<file path="config.mk">
export PLATFORM = ihp-sg13g2
export DESIGN_NAME = gol_gen_sequencer_flat
export DESIGN_NICKNAME = d
export VERILOG_FILES = /design/src/rtl/gol_gen_if.sv /design/src/rtl/gol_gen_sequencer.sv /design/src/flat_wrapper.sv
export SDC_FILE = /design/constraint.sdc
export NUM_CORES = 1
export LEC_CHECK = 0
export BUFFER_PORTS_ARGS = -buffer_cell sg13g2_buf_2
export CORE_ASPECT_RATIO = 1.5
export CORE_MARGIN = 18
export CORE_UTILIZATION = 50
export CTS_BUF_LIST = sg13g2_buf_2 sg13g2_buf_4 sg13g2_buf_8
export DETAILED_ROUTE_END_ITERATION = 8
export PLACE_DENSITY = 0.74
export SLEW_MARGIN = 0
export SYNTH_ARGS = -nofsm -noshare
export SYNTH_HDL_FRONTEND = slang
export SYNTH_SLANG_ARGS = --single-unit
export TNS_END_PERCENT = 5
</file>
<file path="constraint.sdc">
create_clock -name clk -period 1.54 [get_ports clk]
set_clock_uncertainty 0.2 [all_clocks]
set_input_delay 0.308 -clock clk [delete_from_list [all_inputs] [get_ports clk]]
set_output_delay 0.308 -clock clk [all_outputs]
set_load 0.05 [all_outputs]
</file>
<file path="src/rtl/gol_gen_if.sv">
// Request and strobe bundle between the Game-of-Life generation sequencer and its pacing/datapath peers.
// master drives pacing requests and consumes strobes; slave is the sequencer.
interface gol_gen_if #(
    parameter int unsigned BIT_WIDTH  = 3,
    parameter int unsigned BIT_HEIGHT = 3,
    parameter int unsigned PERIOD_W   = 4
);
    localparam int unsigned IDX_W = BIT_WIDTH + BIT_HEIGHT;

    logic                frame_tick;
    logic                run;
    logic                step;
    logic                reseed;
    logic [PERIOD_W-1:0] period;
    logic [IDX_W-1:0]    cell_idx;
    logic                seed_we;
    logic                copy_we;
    logic                calc_we;
    logic                vga_source;
    logic                busy;
    logic                gen_done;
    logic [15:0]         gen_count;

    modport master (
        output frame_tick, run, step, reseed, period,
        input  cell_idx, seed_we, copy_we, calc_we, vga_source, busy, gen_done, gen_count
    );

    modport slave (
        input  frame_tick, run, step, reseed, period,
        output cell_idx, seed_we, copy_we, calc_we, vga_source, busy, gen_done, gen_count
    );
endinterface

</file>
<file path="src/rtl/gol_gen_sequencer.sv">
// Game-of-Life generation sequencer: walks the cell index through SEED, COPY and CALC passes,
// drives the datapath write strobes and VGA buffer select, and paces generations from frame ticks.
module gol_gen_sequencer #(
    parameter int unsigned BIT_WIDTH  = 3,
    parameter int unsigned BIT_HEIGHT = 3,
    parameter int unsigned PERIOD_W   = 4
) (
    input logic      clk,
    input logic      reset,
    gol_gen_if.slave bus
);
    localparam int unsigned IDX_W = BIT_WIDTH + BIT_HEIGHT;
    localparam int unsigned SIZE  = 1 << IDX_W;
    localparam logic [IDX_W-1:0] LAST_IDX = IDX_W'(SIZE - 1);

    typedef enum logic [2:0] {IDLE, SEED, COPY, CALC, DONE} state_t;

    state_t              state_q, state_d;
    logic [IDX_W-1:0]    idx_q, idx_d;
    logic                seed_we_q, seed_we_d;
    logic                copy_we_q, copy_we_d;
    logic                calc_we_q, calc_we_d;
    logic                vga_q, vga_d;
    logic                busy_q, busy_d;
    logic                gen_done_q, gen_done_d;
    logic [15:0]         gen_count_q, gen_count_d;
    logic                seed_pend_q, seed_pend_d;
    logic                gen_pend_q, gen_pend_d;
    logic                tick_pend_q, tick_pend_d;
    logic [PERIOD_W-1:0] frame_cnt_q, frame_cnt_d;
    logic [PERIOD_W-1:0] period_m1;
    logic                tick_hit;
    logic                last_idx;

    // Frame pacing; >= lets a shortened period fire on the very next tick.
    always_comb begin
        period_m1   = (bus.period == '0) ? '0 : bus.period - PERIOD_W'(1);
        tick_hit    = bus.run & bus.frame_tick & (frame_cnt_q >= period_m1);
        frame_cnt_d = frame_cnt_q;
        if (!bus.run) begin
            frame_cnt_d = '0;
        end else if (bus.frame_tick) begin
            frame_cnt_d = tick_hit ? '0 : frame_cnt_q + PERIOD_W'(1);
        end
    end

    // Next state plus next value of every registered output.
    always_comb begin
        state_d     = state_q;
        idx_d       = '0;
        seed_we_d   = 1'b0;
        copy_we_d   = 1'b0;
        calc_we_d   = 1'b0;
        vga_d       = 1'b0;
        gen_done_d  = 1'b0;
        gen_count_d = gen_count_q;
        seed_pend_d = seed_pend_q | bus.reseed;
        gen_pend_d  = gen_pend_q | bus.step;
        tick_pend_d = (tick_pend_q | tick_hit) & bus.run;
        last_idx    = (idx_q == LAST_IDX);

        case (state_q)
            IDLE: begin
                if (seed_pend_q || bus.reseed) begin
                    state_d     = SEED;
                    seed_pend_d = 1'b0;
                    seed_we_d   = 1'b1;
                end else if (gen_pend_q || tick_pend_q || bus.step || tick_hit) begin
                    state_d     = COPY;
                    gen_pend_d  = 1'b0;
                    tick_pend_d = 1'b0;
                    copy_we_d   = 1'b1;
                end
            end
            SEED: begin
                if (last_idx) begin
                    state_d     = IDLE;
                    gen_count_d = '0;
                end else begin
                    seed_we_d = 1'b1;
                    idx_d     = idx_q + IDX_W'(1);
                end
            end
            COPY: begin
                if (last_idx) begin
                    state_d   = CALC;
                    calc_we_d = 1'b1;
                    vga_d     = 1'b1;
                end else begin
                    copy_we_d = 1'b1;
                    idx_d     = idx_q + IDX_W'(1);
                end
            end
            CALC: begin
                if (last_idx) begin
                    state_d     = DONE;
                    gen_done_d  = 1'b1;
                    gen_count_d = gen_count_q + 16'd1;
                end else begin
                    calc_we_d = 1'b1;
                    vga_d     = 1'b1;
                    idx_d     = idx_q + IDX_W'(1);
                end
            end
            DONE: begin
                state_d = IDLE;
            end
            default: begin
                state_d = IDLE;
            end
        endcase

        busy_d = (state_d != IDLE);
    end

    always_ff @(posedge clk) begin
        if (reset) begin
            state_q     <= IDLE;
            idx_q       <= '0;
            seed_we_q   <= 1'b0;
            copy_we_q   <= 1'b0;
            calc_we_q   <= 1'b0;
            vga_q       <= 1'b0;
            busy_q      <= 1'b0;
            gen_done_q  <= 1'b0;
            gen_count_q <= '0;
            seed_pend_q <= 1'b1;
            gen_pend_q  <= 1'b0;
            tick_pend_q <= 1'b0;
            frame_cnt_q <= '0;
        end else begin
            state_q     <= state_d;
            idx_q       <= idx_d;
            seed_we_q   <= seed_we_d;
            copy_we_q   <= copy_we_d;
            calc_we_q   <= calc_we_d;
            vga_q       <= vga_d;
            busy_q      <= busy_d;
            gen_done_q  <= gen_done_d;
            gen_count_q <= gen_count_d;
            seed_pend_q <= seed_pend_d;
            gen_pend_q  <= gen_pend_d;
            tick_pend_q <= tick_pend_d;
            frame_cnt_q <= frame_cnt_d;
        end
    end

    assign bus.cell_idx   = idx_q;
    assign bus.seed_we    = seed_we_q;
    assign bus.copy_we    = copy_we_q;
    assign bus.calc_we    = calc_we_q;
    assign bus.vga_source = vga_q;
    assign bus.busy       = busy_q;
    assign bus.gen_done   = gen_done_q;
    assign bus.gen_count  = gen_count_q;
endmodule

</file>
<file path="src/flat_wrapper.sv">
// flat-port wrapper written by rule: the top's interface ports become plain ports
module gol_gen_sequencer_flat 
#(
    parameter int unsigned BIT_WIDTH  = 3,
    parameter int unsigned BIT_HEIGHT = 3,
    parameter int unsigned PERIOD_W   = 4
)
  (clk, reset, bus_frame_tick, bus_run, bus_step, bus_reseed, bus_period, bus_cell_idx, bus_seed_we, bus_copy_we, bus_calc_we, bus_vga_source, bus_busy, bus_gen_done, bus_gen_count);
  gol_gen_if #(.BIT_WIDTH(BIT_WIDTH), .BIT_HEIGHT(BIT_HEIGHT), .PERIOD_W(PERIOD_W)) bus_i ();
  input logic clk;
  input logic reset;
  input wire logic [$bits(bus_i.frame_tick)-1:0] bus_frame_tick;
  input wire logic [$bits(bus_i.run)-1:0] bus_run;
  input wire logic [$bits(bus_i.step)-1:0] bus_step;
  input wire logic [$bits(bus_i.reseed)-1:0] bus_reseed;
  input wire logic [$bits(bus_i.period)-1:0] bus_period;
  output wire logic [$bits(bus_i.cell_idx)-1:0] bus_cell_idx;
  output wire logic [$bits(bus_i.seed_we)-1:0] bus_seed_we;
  output wire logic [$bits(bus_i.copy_we)-1:0] bus_copy_we;
  output wire logic [$bits(bus_i.calc_we)-1:0] bus_calc_we;
  output wire logic [$bits(bus_i.vga_source)-1:0] bus_vga_source;
  output wire logic [$bits(bus_i.busy)-1:0] bus_busy;
  output wire logic [$bits(bus_i.gen_done)-1:0] bus_gen_done;
  output wire logic [$bits(bus_i.gen_count)-1:0] bus_gen_count;
  assign bus_i.frame_tick = bus_frame_tick;
  assign bus_i.run = bus_run;
  assign bus_i.step = bus_step;
  assign bus_i.reseed = bus_reseed;
  assign bus_i.period = bus_period;
  assign bus_cell_idx = bus_i.cell_idx;
  assign bus_seed_we = bus_i.seed_we;
  assign bus_copy_we = bus_i.copy_we;
  assign bus_calc_we = bus_i.calc_we;
  assign bus_vga_source = bus_i.vga_source;
  assign bus_busy = bus_i.busy;
  assign bus_gen_done = bus_i.gen_done;
  assign bus_gen_count = bus_i.gen_count;
  gol_gen_sequencer #(.BIT_WIDTH(BIT_WIDTH), .BIT_HEIGHT(BIT_HEIGHT), .PERIOD_W(PERIOD_W)) u_core (.clk(clk), .reset(reset), .bus(bus_i));
endmodule
</file>
<file path="ihp-sg13g2_excerpts/config.mk">
# From ihp-sg13g2/config.mk (excerpt)
# The design's config.mk overrides what is set with ?=.
export DONT_USE_CELLS += \
sg13g2_lgcp_1 \
sg13g2_sighold \
sg13g2_slgcp_1 \
sg13g2_dfrbp_2
export MIN_ROUTING_LAYER    ?= Metal2
export MAX_ROUTING_LAYER    ?= Metal5
</file>
<file path="ihp-sg13g2_excerpts/tech.lef">
# From ihp-sg13g2/lef/sg13g2_tech.lef (excerpt)
LAYER Metal1
  TYPE ROUTING ;
  DIRECTION HORIZONTAL ;
  PITCH 0.42 ;
  WIDTH 0.16 ;
END Metal1
LAYER Metal2
  TYPE ROUTING ;
  DIRECTION VERTICAL ;
  PITCH 0.48 ;
  WIDTH 0.20 ;
END Metal2
LAYER Metal3
  TYPE ROUTING ;
  DIRECTION HORIZONTAL ;
  PITCH 0.42 ;
  WIDTH 0.20 ;
END Metal3
LAYER Metal4
  TYPE ROUTING ;
  DIRECTION VERTICAL ;
  PITCH 0.48 ;
  WIDTH 0.20 ;
END Metal4
LAYER Metal5
  TYPE ROUTING ;
  DIRECTION HORIZONTAL ;
  PITCH 0.42 ;
  WIDTH 0.20 ;
END Metal5
# From ihp-sg13g2/lef/sg13g2_stdcell.lef (excerpt)
SITE CoreSite
  CLASS CORE ;
  SIZE 0.48 BY 3.78 ;
END CoreSite
</file>
<file path="ihp-sg13g2_excerpts/setRC.tcl">
# From ihp-sg13g2/setRC.tcl (excerpt)
# Resistance in kohm and capacitance in pF, per um of wire. Final timing uses extracted values instead.
set_layer_rc -layer Metal2 -resistance 2.53519E-03 -capacitance 1.69121E-04
set_layer_rc -layer Metal3 -resistance 1.54329E-03 -capacitance 1.82832E-04
set_layer_rc -layer Metal4 -resistance 6.31424E-04 -capacitance 1.66454E-04
set_layer_rc -layer Metal5 -resistance 6.84051E-04 -capacitance 8.57431E-05
set_wire_rc -signal -resistance 2.07259E-03 -capacitance 1.73072E-04
set_wire_rc -clock -resistance 2.48603E-03 -capacitance 1.44812E-04
</file>
<file path="ihp-sg13g2_excerpts/cells.lib">
/* An excerpt, not the whole library; the values are those that the flow read. It holds, for a
   selection of cell families, the type with the most total area after synthesis (run 1). Some cells
   of the worst setup path after synthesis (run 1) are included. Some of that path's arcs have their
   delay table, in full. The other tables are samples, cut to their first index points. Other cells,
   attributes and tables are omitted. */
/* ihp-sg13g2/lib/sg13g2_stdcell_typ_1p20V_25C.lib */
library (sg13g2_stdcell_typ_1p20V_25C) {
  delay_model : table_lookup;
  capacitive_load_unit (1,pf);
  leakage_power_unit : "1pW";
  time_unit : "1ns";
  voltage_unit : "1V";
  input_threshold_pct_fall : 50;
  input_threshold_pct_rise : 50;
  nom_temperature : 25;
  nom_voltage : 1.2;
  output_threshold_pct_fall : 50;
  output_threshold_pct_rise : 50;
  slew_lower_threshold_pct_fall : 20;
  slew_lower_threshold_pct_rise : 20;
  slew_upper_threshold_pct_fall : 80;
  slew_upper_threshold_pct_rise : 80;
  operating_conditions (sg13g2_stdcell_typ_1p20V_25C) {
    process : 1;
    temperature : 25;
    voltage : 1.2;
  }
  lu_table_template (TIMING_DELAY_7x7ds1) {
    variable_1 : input_net_transition;
    variable_2 : total_output_net_capacitance;
  }
  power_lut_template (passive_POWER_7x1ds1) {
    variable_1 : input_transition_time;
  }
  cell (sg13g2_a21oi_1) {
    area : 9.072;
    cell_leakage_power : 114.477;
    pin (Y) {
      direction : "output";
      function : "!((A1*A2)+B1)";
      max_capacitance : 0.3;
    }
    pin (A1) {
      direction : "input";
      capacitance : 0.00301392;
      rise_capacitance : 0.00298592;
      fall_capacitance : 0.00304192;
    }
    pin (A2) {
      direction : "input";
      capacitance : 0.00304949;
      rise_capacitance : 0.00309582;
      fall_capacitance : 0.00300316;
    }
    pin (B1) {
      direction : "input";
      capacitance : 0.00287829;
      rise_capacitance : 0.0029488;
      fall_capacitance : 0.00280779;
    }
  }
  cell (sg13g2_buf_8) {
    area : 23.5872;
    pin (X) {
      direction : "output";
      function : "A";
      max_capacitance : 2.4;
      timing () {
        related_pin : "A";
        timing_sense : positive_unate;
        timing_type : combinational;
        cell_rise (TIMING_DELAY_7x7ds1) {
          index_1 ("0.0186, 0.0966, 0.174, 0.3294, 0.6408, 1.263, 2.5074");
          index_2 ("0.001, 0.1872, 0.312, 0.5184, 0.864, 1.44, 2.4");
          values ( \
            "0.0558704, 0.128711, 0.172578, 0.244419, 0.365035, 0.565099, 0.898737", \
            "0.0936785, 0.167695, 0.211413, 0.283443, 0.403843, 0.604508, 0.938082", \
            "0.118276, 0.194256, 0.23788, 0.309986, 0.430223, 0.630608, 0.964049", \
            "0.153844, 0.234287, 0.277558, 0.348997, 0.468887, 0.668695, 1.00243", \
            "0.202884, 0.292883, 0.335451, 0.406911, 0.526009, 0.725633, 1.05896", \
            "0.269509, 0.377137, 0.419155, 0.489546, 0.608051, 0.806617, 1.13888", \
            "0.359444, 0.487487, 0.536873, 0.606497, 0.725066, 0.923544, 1.25452" \
          );
        }
      }
    }
    pin (A) {
      direction : "input";
      capacitance : 0.00856578;
      rise_capacitance : 0.00870885;
      fall_capacitance : 0.00842272;
    }
  }
  cell (sg13g2_dfrbpq_1) {
    area : 48.9888;
    cell_leakage_power : 510.516;
    pin (Q) {
      direction : "output";
      function : "IQ";
      max_capacitance : 0.3;
    }
    pin (CLK) {
      direction : "input";
      capacitance : 0.00276968;
      rise_capacitance : 0.00296935;
      fall_capacitance : 0.00253673;
      internal_power () {
        rise_power (passive_POWER_7x1ds1) {
          index_1 ("0.0186, 0.0966");
          values ( \
            "0.0110468, 0.0106605" \
          );
        }
      }
    }
    pin (D) {
      direction : "input";
      capacitance : 0.00141962;
      rise_capacitance : 0.00140953;
      fall_capacitance : 0.00142972;
    }
    pin (RESET_B) {
      direction : "input";
      capacitance : 0.00508666;
      rise_capacitance : 0.00509659;
      fall_capacitance : 0.00507838;
    }
    ff (IQ,IQN) {
      clear : "RESET_B'";
      clocked_on : "CLK";
      next_state : "D";
    }
  }
  cell (sg13g2_nand4_1) {
    area : 10.8864;
    cell_leakage_power : 91.5718;
    pin (Y) {
      direction : "output";
      function : "!(A*B*C*D)";
      max_capacitance : 0.3;
      timing () {
        related_pin : "C";
        timing_sense : negative_unate;
        timing_type : combinational;
        cell_fall (TIMING_DELAY_7x7ds1) {
          index_1 ("0.0186, 0.0966, 0.174, 0.3294, 0.6408, 1.263, 2.5074");
          index_2 ("0.001, 0.0234, 0.039, 0.0648, 0.108, 0.18, 0.3");
          values ( \
            "0.0791897, 0.257114, 0.379621, 0.581898, 0.920276, 1.48483, 2.42468", \
            "0.10484, 0.287102, 0.410026, 0.612881, 0.951772, 1.51633, 2.45636", \
            "0.122763, 0.31317, 0.436788, 0.639716, 0.978718, 1.5433, 2.48382", \
            "0.149237, 0.359991, 0.487556, 0.692292, 1.03187, 1.59691, 2.53813", \
            "0.184844, 0.43981, 0.57861, 0.793643, 1.13878, 1.70466, 2.64554", \
            "0.231357, 0.56474, 0.728882, 0.968928, 1.3381, 1.91894, 2.86522", \
            "0.305536, 0.750595, 0.96008, 1.24848, 1.67121, 2.30329, 3.28792" \
          );
        }
      }
    }
    pin (A) {
      direction : "input";
      capacitance : 0.00287103;
      rise_capacitance : 0.00290247;
      fall_capacitance : 0.00283958;
    }
    pin (B) {
      direction : "input";
      capacitance : 0.00301034;
      rise_capacitance : 0.00310698;
      fall_capacitance : 0.00291369;
    }
    pin (C) {
      direction : "input";
      capacitance : 0.00302907;
      rise_capacitance : 0.00313842;
      fall_capacitance : 0.00291972;
    }
    pin (D) {
      direction : "input";
      capacitance : 0.00299934;
      rise_capacitance : 0.00312127;
      fall_capacitance : 0.00287742;
    }
  }
  cell (sg13g2_nor2_1) {
    area : 7.2576;
    cell_leakage_power : 82.9235;
    pin (Y) {
      direction : "output";
      function : "!(A+B)";
      max_capacitance : 0.3;
      timing () {
        related_pin : "B";
        timing_sense : negative_unate;
        timing_type : combinational;
        cell_rise (TIMING_DELAY_7x7ds1) {
          index_1 ("0.0186, 0.0966, 0.174, 0.3294, 0.6408, 1.263, 2.5074");
          index_2 ("0.001, 0.0234, 0.039, 0.0648, 0.108, 0.18, 0.3");
          values ( \
            "0.0354437, 0.167884, 0.257977, 0.406183, 0.654438, 1.06774, 1.75696", \
            "0.0583183, 0.203188, 0.293381, 0.442158, 0.690831, 1.10461, 1.79402", \
            "0.0706742, 0.236449, 0.327929, 0.476635, 0.725244, 1.14, 1.82824", \
            "0.0875366, 0.294866, 0.395804, 0.54924, 0.798443, 1.21217, 1.90141", \
            "0.110238, 0.382659, 0.507416, 0.682432, 0.944948, 1.36212, 2.05097", \
            "0.139966, 0.503209, 0.664244, 0.885028, 1.19355, 1.64636, 2.34522", \
            "0.178398, 0.659607, 0.878351, 1.16965, 1.5666, 2.11326, 2.89652" \
          );
        }
      }
    }
    pin (A) {
      direction : "input";
      capacitance : 0.00304068;
      rise_capacitance : 0.00301218;
      fall_capacitance : 0.00306918;
    }
    pin (B) {
      direction : "input";
      capacitance : 0.00291906;
      rise_capacitance : 0.00299277;
      fall_capacitance : 0.00284534;
    }
  }
  cell (sg13g2_xor2_1) {
    area : 14.5152;
    cell_leakage_power : 184.817;
    pin (X) {
      direction : "output";
      function : "(A^B)";
      max_capacitance : 0.3;
    }
    pin (A) {
      direction : "input";
      capacitance : 0.00574527;
      rise_capacitance : 0.00581365;
      fall_capacitance : 0.00567688;
    }
    pin (B) {
      direction : "input";
      capacitance : 0.00513561;
      rise_capacitance : 0.00521677;
      fall_capacitance : 0.00505445;
    }
  }
}
</file>
# == Use of the excerpt's cells after synthesis (run 1) ==
# synth_cells_by_type
lib_cell,n,total_area_um2
dfrbpq_1,37,1812.6
xor2_1,18,261.3
nor2_1,29,210.5
nand4_1,12,130.6
a21oi_1,9,81.6
buf_8,2,47.2
other types (23),87,834.6
total,194,3378.4

# == Slew, load and delay along the worst setup path after synthesis (run 1) ==
# Ideal clock, no wire load.
# synth_launch
kind,register to register
launch_clk_at_ns,0.0000
# synth_path_arcs
lib_cell,pins,edges,input_transition_ns,load_cap_pF,cell_delay_ns,t_out_ns
dfrbpq_1,CLK->Q,rise->rise,0.0000,0.0700,0.3420,0.3420
nand4_1,B->Y,rise->fall,0.2898,0.0116,0.2384,0.5804
nor4_2,B->Y,fall->rise,0.1959,0.0181,0.2573,0.8376
buf_8,A->X,rise->rise,0.2192,0.0325,0.1417,0.9794
nand4_1,C->Y,rise->fall,0.0386,0.0050,0.1182,1.0975
xor2_1,B->X,fall->fall,0.1352,0.0028,0.1280,1.2255
nor2_1,B->Y,fall->rise,0.0665,0.0014,0.0520,1.2776
# synth_path_end
t_arrival_ns,1.2776
t_required_ns,1.2176
path_slack_ns,-0.0600

==> results.py, run 1 <==
metrics = {
    "status": {
        "status": "finished clean",
    },
    "run": {
        "maxCapViolations": 0,
    },
    "critical_path": {
        "crit_path_end_kind": "flip-flop",
        "path_buf_inv": 2,
        "path_class": "flip-flop to flip-flop",
        "worst_path_max_delay_cell": "dfrbpq_2",
        "worstPathArrival_ns": 1.32,
        "cp_max_fo": 8,
        "path_cells": "nand4_1 -> buf_2 -> nor4_2 -> buf_2 -> nand4_1 -> xor2_1 -> nor2_1",
        "max_stage_delay_ns": 0.22,
        "critPathTopFamily": "simple AND/OR/NAND/NOR gates",
        "start_kind": "flip-flop",
        "required_ns": 1.44,
    },
    "synthesis": {
        "yosysWarnings": 1,
        "synth-seq-cells": 37,
        "synth_top_area_cell": "dfrbpq_1",
        "yosysTopAreaCellShare": 0.537,
        "synth_top_cells_by_area": "dfrbpq_1 (54%), xor2_1 (7.7%), nor2_1 (6.2%)",
        "synth.distinct_cells": 29,
        "syn_area_per_cell_um2": 17.4,
        "syn_inst": 194,
        "ys_seq_area_frac": 0.537,
        "synth_area_um2": 3380,
    },
    "power": {
        "power_density_nw_per_um2": 452,
        "vdd_drop_max_v": 0.00422,
        "total_power_mw": 1.89,
        "leakagePower_nw": 163,
    },
    "placement": {
        "place_inst": 273,
        "hpwl_um": 4430,
        "gp_congestion": 0.471,
        "numPortBuffers": 37,
    },
    "routing": {
        "wl_um": 5620,
        "vias": 1509,
        "dr.pass1.iters": 4,
        "drcViolationCount": 0,
        "post_drt_wl_per_cell_um": 19.5,
        "avgViaCountPerCell": 5.22,
        "drtIter0Drc": 45,
        "ant_nets": 0,
    },
    "timing": {
        "hold_viol": 0,
        "holdWs_ns": 0.0488,
        "max-slew-margin-rel": 0.922,
        "fanout_violations": 0,
        "finalCriticalPeriod_ns": 1.41,
        "setup_violations": 0,
        "finalMaxSlewViolations": 0,
        "rsz0062_at_grt": "no",
        "fmax_ghz": 0.707,
        "fin_crit_sh": 0.919,
        "setup_tns_ns": 0,
        "tightest_slew_ns": 0.195,
    },
    "clocking": {
        "cts_inserted_buffers": 9,
        "postCtsHoldBufs": 0,
        "ctsHtreeMaxLevel": 3,
        "cts.sinks": 37,
        "cts_buffer_depth": 2,
        "root_buffer": "buf_4",
        "worstSkewPairLatency_ns": 0.22,
        "path_clk_slew_ns": 0.04,
        "cts_tree": "done",
    },
    "final_layout": {
        "area_delta_synth_final_pct": 23.9,
        "utilization": 0.638,
        "drive_gt1_frac": 0.197,
        "final_cells": 289,
        "layout.nets": 295,
        "mostFrequentLayoutCells": "buf_2 (42), tiehi (37), dfrbpq_1 (33), nor2_1 (29), xor2_1 (18)",
        "antennaDiodeCount": 0,
        "layout_commonest_cell": "buf_2",
        "nFillCells": 364,
    },
    "global_route": {
        "grt_pass1_vias": 1457,
        "grt-busiest-layer": "Metal2",
        "grt_first_pass_wirelength_um": 8960,
        "grtUsagemetal3": 0.0777,
        "track_usage": 0.0601,
        "use_metal2": 0.179,
        "grt_max_degree": 9,
        "grt_use_metal4": 0,
        "gr-total-overflow": 0,
        "antenna_found_initial": 0,
    },
    "worst_hold_path": {
        "hold_class": "input port to flip-flop",
    },
    "die": {
        "io_pins": 38,
        "core_region_area_um2": 6560,
        "die-height_um": 137,
        "die_w_um": 103,
        "start_util": 0.515,
        "row_count": 26,
        "die-area_um2": 14100,
        "taps": 0,
    },
}
[cells by family after synthesis]
logic type             count (synthesis)  synth area share
flip-flops                            37             0.537
AND/OR/NAND/NOR                       99             0.266
XOR/XNOR                              23            0.0988
other                                  1           0.00215
buffers and inverters                 13            0.0365
AO/OA/AOI/OAI                         21            0.0596
[per-layer routing]
metal / vias up / wire (um)
Metal1: 842 / -
Metal5: - / 0
Metal4: 0 / 127
Metal3: 21 / 2150
Metal2: 646 / 3350
[path summary, 6_finish.rpt]
check                                                       start  slack [ns]  cells past startpoint                                    to
worst max-delay path            u_core.bus.cell_idx[1]$_SDFF_PP0_        0.13                      7  u_core.bus.gen_count[6]$_SDFFE_PP0P_
worst min-delay path                                        reset        0.05                      2  u_core.bus.gen_count[0]$_SDFFE_PP0P_
worst max register to register  u_core.bus.cell_idx[1]$_SDFF_PP0_        0.13                      7  u_core.bus.gen_count[6]$_SDFFE_PP0P_
worst min register to register  u_core.bus.cell_idx[0]$_SDFF_PP0_        0.10                      1     u_core.bus.cell_idx[0]$_SDFF_PP0_
[power breakdown]
group          total [mW]  switching, mW  internal [mW]
Clock               0.482          0.225          0.257
Combinational      0.0892         0.0582         0.0309
Sequential           1.32        0.00788           1.31
[through the flow]
step           worst slack (ns)  area [um2]
2_1_floorplan            0.0527        3650
3_3_place_gp              0.100        4000
3_5_place_dp             0.0605        4000
4_1_cts                  0.0464        4170
5_1_grt                 0.00425        4190
6_report                  0.125        4190
[synthesized netlist by cell type, drive strengths merged]
library cell   n
or2            1
nor4           4
and3           3
nand3          7
a21oi          9
and4           2
a221oi         1
tiehi          1
nand2b         7
a22oi          1
xnor2          5
nand3b         2
or3            2
nand4         12
buf            6
a21o           1
o21ai          9
xor2          18
nor2b          4
nand2         12
and2           5
nor2          29
inv            7
nor3           9
dfrbpq        37
[registers in the layout, indices dropped and copies added, names as in the netlist]
| signal | flops |
|---|---|
| u_core.bus.gen_count | 16 |
| u_core.bus.cell_idx | 6 |
| u_core.frame_cnt_q | 4 |
| u_core.state_q | 3 |
| u_core.bus.busy | 1 |
| u_core.bus.calc_we | 1 |
| u_core.bus.copy_we | 1 |
| u_core.bus.gen_done | 1 |
| u_core.bus.seed_we | 1 |
| u_core.gen_pend_q | 1 |
| u_core.seed_pend_q | 1 |
| u_core.tick_pend_q | 1 |
[what timing repair did]
item,CTS,global route
resized for setup,0,1
setup endpoints to repair,0,6
setup buffers,0,1
hold endpoints to repair,0,0
[cell type report]
class | count | area, um2 | area share
flip-flops and latches | 37 | 1820 | 0.435
tie cells | 37 | 269 | 0.0642
clock buffers | 12 | 158 | 0.0377
clock inverters | 3 | 16.3 | 0.00390
inverters | 7 | 38.1 | 0.00910
multi-input cells | 143 | 1440 | 0.343
repair buffers | 50 | 450 | 0.107
No activity file was read; power rests on OpenSTA's default activity.
==> run 2, diff against run 1 <==
==> constraint.sdc (replaced) <==
create_clock -name clk -period 1.75 [get_ports clk]
set_clock_uncertainty 0.2 [all_clocks]
set_input_delay 0.35 -clock clk [delete_from_list [all_inputs] [get_ports clk]]
set_output_delay 0.35 -clock clk [all_outputs]
set_load 0.01 [all_outputs]
==> run 2 against run 1 <==
Compared with the run above:
- sequential share of layout area rose by 0.75 points
- utilization fell by 1.3 points
- count of clock-buffer cells in the layout fell by 3
- global-route usage fell by 0.083 points
- register-to-register slack improved by 0.03 ns
- cell count fell by 2.8%
- combinational power fell by 26%
- routed wire length fell by 2.7%
- critical path depth did not move
- sequential power fell by 12%
- first-iteration DRC count rose by 67%
- largest cell class unchanged
==> results.py, run 2 (synthesis results as in run 1) <==
metrics = {
    "power": {
        "vdd_drop_max_v": 0.00241,
        "p_seq_frac": 0.721,
        "combinationalPowerShare": 0.041,
        "p_sw_frac": 0.148,
        "total_power_mw": 1.61,
        "leakagePower_nw": 165,
        "clkPwrFrac": 0.238,
        "power_density_nw_per_um2": 393,
        "internal_power_mw": 1.37,
        "switching_power_mw": 0.238,
    },
    "timing": {
        "finalMaxSlewViolations": 0,
        "fanout_violations": 0,
        "max-slew-margin-rel": 0.912,
        "tightest_slew_ns": 0.220,
        "layout_setup_ws_ns": 0.154,
        "hold_viol": 0,
        "fmax_ghz": 0.627,
        "setup_tns_ns": 0,
        "holdWs_ns": 0.0885,
        "rsz0062_at_grt": "no",
        "fin_crit_sh": 0.912,
        "setup_violations": 0,
        "finalCriticalPeriod_ns": 1.60,
    },
    "critical_path": {
        "reg2reg_depth": 7,
        "reg2reg_from": "u_core.bus.cell_idx[2]$_SDFF_PP0_",
        "start_kind": "flip-flop",
        "required_ns": 1.65,
        "cp_max_fo": 8,
        "path_class": "flip-flop to flip-flop",
        "worstPathArrival_ns": 1.50,
        "rr_endpoint": "u_core.bus.gen_count[6]$_SDFFE_PP0P_",
        "reg2reg_slack_ns": 0.15,
        "crit_path_end_kind": "flip-flop",
    },
    "placement": {
        "numPortBuffers": 37,
        "pre_cts_ws_ns": 0.171,
        "gp_congestion": 0.479,
        "hpwl_um": 4310,
    },
    "final_layout": {
        "drive_gt1_frac": 0.174,
        "mostFrequentLayoutCells": "buf_2 (39), dfrbpq_1 (37), tiehi (37), nor2_1 (29), xor2_1 (18)",
        "utilization": 0.625,
        "layout.nets": 290,
        "antennaDiodeCount": 0,
        "largest_reg_flops": 16,
        "layout_commonest_cell": "buf_2",
        "area_delta_synth_final_pct": 21.3,
    },
    "worst_hold_path": {
        "hold_path_depth": 2,
        "min-delay-start": "reset",
        "hold_class": "input port to flip-flop",
        "min_to": "u_core.bus.gen_count[0]$_SDFFE_PP0P_",
    },
    "clocking": {
        "post_cts_resized": 0,
        "cts_inserted_buffers": 9,
        "cts_buffer_depth": 2,
        "path_clk_slew_ns": 0.04,
        "root_buffer": "buf_4",
        "cts_tree": "done",
        "ctsHtreeMaxLevel": 3,
        "worstSkewPairLatency_ns": 0.22,
        "cts.sinks": 37,
    },
    "routing": {
        "post_drt_wl_per_cell_um": 19.5,
        "drcViolationCount": 0,
        "dr.pass1.iters": 4,
        "drtIter0Drc": 75,
        "avgViaCountPerCell": 5.19,
        "dr_wl_metal3_um": 2050,
        "ant_nets": 0,
        "wl_metal2_um": 3380,
        "wl_um": 5470,
        "vias": 1458,
        "wl_metal4_um": 32,
    },
    "die": {
        "core_region_area_um2": 6560,
        "io_pins": 38,
        "die-area_um2": 14100,
        "row_count": 26,
        "die-height_um": 137,
        "start_util": 0.515,
        "taps": 0,
        "die_w_um": 103,
    },
    "global_route": {
        "grt_first_pass_wirelength_um": 8760,
        "grt_pass1_vias": 1408,
        "antenna_found_initial": 0,
        "gr-total-overflow": 0,
        "track_usage": 0.0592,
        "grt_max_degree": 9,
    },
    "status": {
        "status": "finished clean",
    },
    "run": {
        "maxCapViolations": 0,
    },
}
[run 2: cell count changes in the layout (fill, tap and decap cells not counted), sizes merged]
cell  before  now
buf       62   54
[run 2: how the worst max path moves through the flow]
stage	start	to	slack [ns]
after global placement	u_core.bus.cell_idx[0]$_SDFF_PP0_	u_core.bus.gen_count[6]$_SDFFE_PP0P_	0.23
after detailed placement	u_core.bus.cell_idx[0]$_SDFF_PP0_	u_core.bus.gen_count[6]$_SDFFE_PP0P_	0.17
after floorplan	u_core.bus.cell_idx[0]$_SDFF_PP0_	u_core.bus.gen_count[6]$_SDFFE_PP0P_	0.32
after global routing	u_core.bus.cell_idx[0]$_SDFF_PP0_	u_core.bus.gen_count[6]$_SDFFE_PP0P_	0.01
final	u_core.bus.cell_idx[2]$_SDFF_PP0_	u_core.bus.gen_count[6]$_SDFFE_PP0P_	0.15
after CTS	u_core.bus.cell_idx[0]$_SDFF_PP0_	u_core.bus.gen_count[6]$_SDFFE_PP0P_	0.13
[run 2: power groups by stage]
stage	registers (mW)	clock network, mW	logic, mW
after floorplan	1.18	0	0.0448
after global placement	1.18	0	0.0646
final	1.16	0.384	0.0659
after detailed placement	1.18	0	0.0649
after CTS	1.16	0.399	0.0651
after global routing	1.16	0.433	0.0748
[run 2: final cells by class]
type,count,area [um2]
Fill cell,368,2460
Tie cell,37,269
Multi-Input combinational cell,143,1440
Clock inverter,3,16.3
Clock buffer,9,131
Sequential cell,37,1810
Timing Repair Buffer,45,397
Inverter,7,38.1
[run 2: worst max-delay path, cell delays in order, from the launching register on]
cell,delay [ns]
dfrbpq_1,0.24
nand4_1,0.13
buf_2,0.11
nor4_2,0.22
buf_1,0.21
nand4_1,0.17
xor2_1,0.13
nor2_1,0.06
[run 2: routing by layer]
metal,vias up,part of all wire,track usage
Metal3,10,0.38,0.0754
Metal5,-,0,0
Metal1,827,-,-
Metal2,621,0.62,0.178
Metal4,0,0.0059,0
[run 2: metrics by stage]
stage                     area (um2)  std cells
after floorplan                 3640        230
after global placement          3940        268
after detailed placement        3940        268
after CTS                       4090        280
after global routing            4100        281
final                           4100        281
[run 2: what timing repair did]
item	4_1_cts	5_1_grt
setup buffers	0	1
endpoints found under the setup margin	0	2
hold buffers	0	0
==> run 3, diff against run 2 <==
--- a/config.mk
+++ b/config.mk
@@ -6,13 +6,15 @@
 export NUM_CORES = 1
 export LEC_CHECK = 0
 export BUFFER_PORTS_ARGS = -buffer_cell sg13g2_buf_2
+export CELL_PAD_IN_SITES_DETAIL_PLACEMENT = 1
+export CELL_PAD_IN_SITES_GLOBAL_PLACEMENT = 1
 export CORE_ASPECT_RATIO = 1.5
 export CORE_MARGIN = 18
-export CORE_UTILIZATION = 50
+export CORE_UTILIZATION = 49
 export CTS_BUF_LIST = sg13g2_buf_2 sg13g2_buf_4 sg13g2_buf_8
 export DETAILED_ROUTE_END_ITERATION = 8
-export PLACE_DENSITY = 0.74
-export SLEW_MARGIN = 0
+export PLACE_DENSITY_LB_ADDON = 0.1
+export SLEW_MARGIN = 30
 export SYNTH_ARGS = -nofsm -noshare
 export SYNTH_HDL_FRONTEND = slang
 export SYNTH_SLANG_ARGS = --single-unit
==> run 3 against run 2 <==
Compared with the run above:
- power rose by 0.30%
- sequential power about the same
- non-clock buffer count stayed put
- sequential cell count unchanged
- cell area barely moved
- via count rose by 0.55%
- utilization is 0.47 points lower
- die area increased by 1.4%
- fmax grew 3.8%
- cell count unchanged
- routed wire length rose by 12%
- sequential share of layout area about the same
- largest power group unchanged
==> results.py, run 3 (synthesis results as in run 1) <==
metrics = {
    "status": {
        "status": "finished clean",
    },
    "die": {
        "start_util": 0.512,
        "taps": 0,
        "io_pins": 38,
        "die-height_um": 138,
        "row_count": 26,
        "die-area_um2": 14300,
        "core_region_area_um2": 6600,
        "die_w_um": 104,
    },
    "clocking": {
        "cts_inserted_buffers": 9,
        "root_buffer": "buf_4",
        "post_cts.repair.setup_buffers": 0,
        "path_clk_slew_ns": 0.04,
        "cts_buffer_depth": 2,
        "worstSkewPairLatency_ns": 0.23,
        "cts_tree": "done",
        "postCtsHoldBufs": 0,
        "cts.sinks": 37,
        "ctsHtreeMaxLevel": 3,
        "post_cts_resized": 0,
    },
    "critical_path": {
        "reg2reg_depth": 6,
        "crit_top_cell": "nand4_1",
        "cp_max_fo": 6,
        "crit_end": "u_core.bus.gen_count[12]$_SDFFE_PP0P_",
        "reg2reg_from": "u_core.bus.cell_idx[1]$_SDFF_PP0_",
        "crit_path_end_kind": "flip-flop",
        "worst_path_max_delay_cell": "nor4_2",
        "max_stage_delay_ns": 0.27,
        "worstPathArrival_ns": 1.44,
        "startpoint": "u_core.bus.cell_idx[1]$_SDFF_PP0_",
        "required_ns": 1.65,
        "reg2reg_slack_ns": 0.21,
        "path_cells": "nand4_1 -> nor4_2 -> buf_1 -> nand4_1 -> xor2_1 -> nor2_1",
        "rr_endpoint": "u_core.bus.gen_count[12]$_SDFFE_PP0P_",
        "start_kind": "flip-flop",
        "path_class": "flip-flop to flip-flop",
    },
    "power": {
        "combinationalPowerShare": 0.043,
        "vdd_drop_max_v": 0.00550,
        "clkPwrFrac": 0.239,
        "leakagePower_nw": 147,
        "power_density_nw_per_um2": 395,
        "switching_power_mw": 0.243,
        "internal_power_mw": 1.37,
        "p_seq_frac": 0.718,
        "p_sw_frac": 0.150,
    },
    "global_route": {
        "grt_max_degree": 9,
        "grt_pass1_vias": 1608,
        "antenna_found_initial": 0,
        "track_usage": 0.0656,
        "grt_first_pass_wirelength_um": 10100,
        "gr-total-overflow": 0,
    },
    "final_layout": {
        "final_cells": 281,
        "drive_gt1_frac": 0.171,
        "mostFrequentLayoutCells": "buf_2 (38), dfrbpq_1 (37), tiehi (37), nor2_1 (29), xor2_1 (18)",
        "largest_reg_flops": 16,
        "layout_commonest_cell": "buf_2",
        "layout.nets": 290,
        "area_delta_synth_final_pct": 21.3,
        "antennaDiodeCount": 0,
    },
    "timing": {
        "setup_tns_ns": 0,
        "finalCriticalPeriod_ns": 1.54,
        "max-slew-margin-rel": 0.808,
        "fmax_ghz": 0.650,
        "fin_crit_sh": 0.879,
        "setup_violations": 0,
        "rsz0062_at_grt": "no",
        "tightest_slew_ns": 0.481,
        "fanout_violations": 0,
        "finalMaxSlewViolations": 0,
        "hold_viol": 0,
    },
    "routing": {
        "vias": 1466,
        "post_drt_wl_per_cell_um": 21.7,
        "ant_nets": 0,
        "wl_um": 6100,
        "drtIter0Drc": 75,
        "dr.pass1.iters": 4,
        "avgViaCountPerCell": 5.22,
        "drcViolationCount": 0,
    },
    "worst_hold_path": {
        "hold_path_depth": 2,
        "hold_class": "input port to flip-flop",
    },
    "placement": {
        "numPortBuffers": 37,
        "hpwl_um": 4830,
        "place_inst": 269,
        "gp_congestion": 0.474,
    },
    "run": {
        "maxCapViolations": 0,
    },
}
[run 3: final cells by class]
class / count / area, um2
clock buffers: 9 / 131
repair buffers: 45 / 396
fillers: 445 / 2510
tie cells: 37 / 269
inverters: 7 / 38.1
multi-input cells: 143 / 1440
clock inverters: 3 / 16.3
flip-flops and latches: 37 / 1810
[run 3: power by group through the flow]
stage,Clock [mW],Sequential [mW],Combinational [mW]
floorplan,0,1.18,0.0448
global placement,0,1.17,0.0672
detailed placement,0,1.17,0.0681
CTS,0.400,1.16,0.0684
global route,0.447,1.16,0.0788
finish,0.387,1.16,0.0694
[run 3: worst max-delay path: cells and delay by family (launching register included)]
kind / cells / cell delay (ns)
AND/OR/NAND/NOR: 4 / 0.67
flip-flops: 1 / 0.24
buffers and inverters: 1 / 0.18
XOR/XNOR: 1 / 0.12
[run 3: how the worst min path moves through the flow]
stage                                                      from                                     to
after floorplan                    u_core.state_q[1]$_SDFF_PP0_          u_core.bus.calc_we$_SDFF_PP0_
after global placement    u_core.bus.gen_count[15]$_SDFFE_PP0P_  u_core.bus.gen_count[15]$_SDFFE_PP0P_
after detailed placement  u_core.bus.gen_count[15]$_SDFFE_PP0P_  u_core.bus.gen_count[15]$_SDFFE_PP0P_
after CTS                                                 reset   u_core.bus.gen_count[0]$_SDFFE_PP0P_
after global routing                                      reset   u_core.bus.gen_count[0]$_SDFFE_PP0P_
final                                                     reset   u_core.bus.gen_count[0]$_SDFFE_PP0P_
[run 3: routing by layer]
layer	vias to the layer above	GRT usage	wire, um
Metal1	827	-	-
Metal2	633	0.191	3820
Metal3	6	0.0843	2250
Metal4	0	0.000667	36
Metal5	-	0	0
[run 3: per-stage QoR]
| stage | power (mW) | instance area, um2 | worst slack, ns | utilization | hold WS (ns) |
|---|---|---|---|---|---|
| 2_1_floorplan | 1.22 | 3640 | 0.322 | - | 0.0657 |
| 3_3_place_gp | 1.24 | 3950 | 0.220 | 0.598 | 0.0996 |
| 3_5_place_dp | 1.24 | 3950 | 0.162 | 0.598 | 0.113 |
| 4_1_cts | 1.63 | 4100 | 0.144 | 0.620 | 0.0742 |
| 5_1_grt | 1.69 | 4100 | 0.0377 | 0.620 | 0.0617 |
| 6_report | 1.62 | 4100 | 0.212 | 0.620 | 0.0803 |
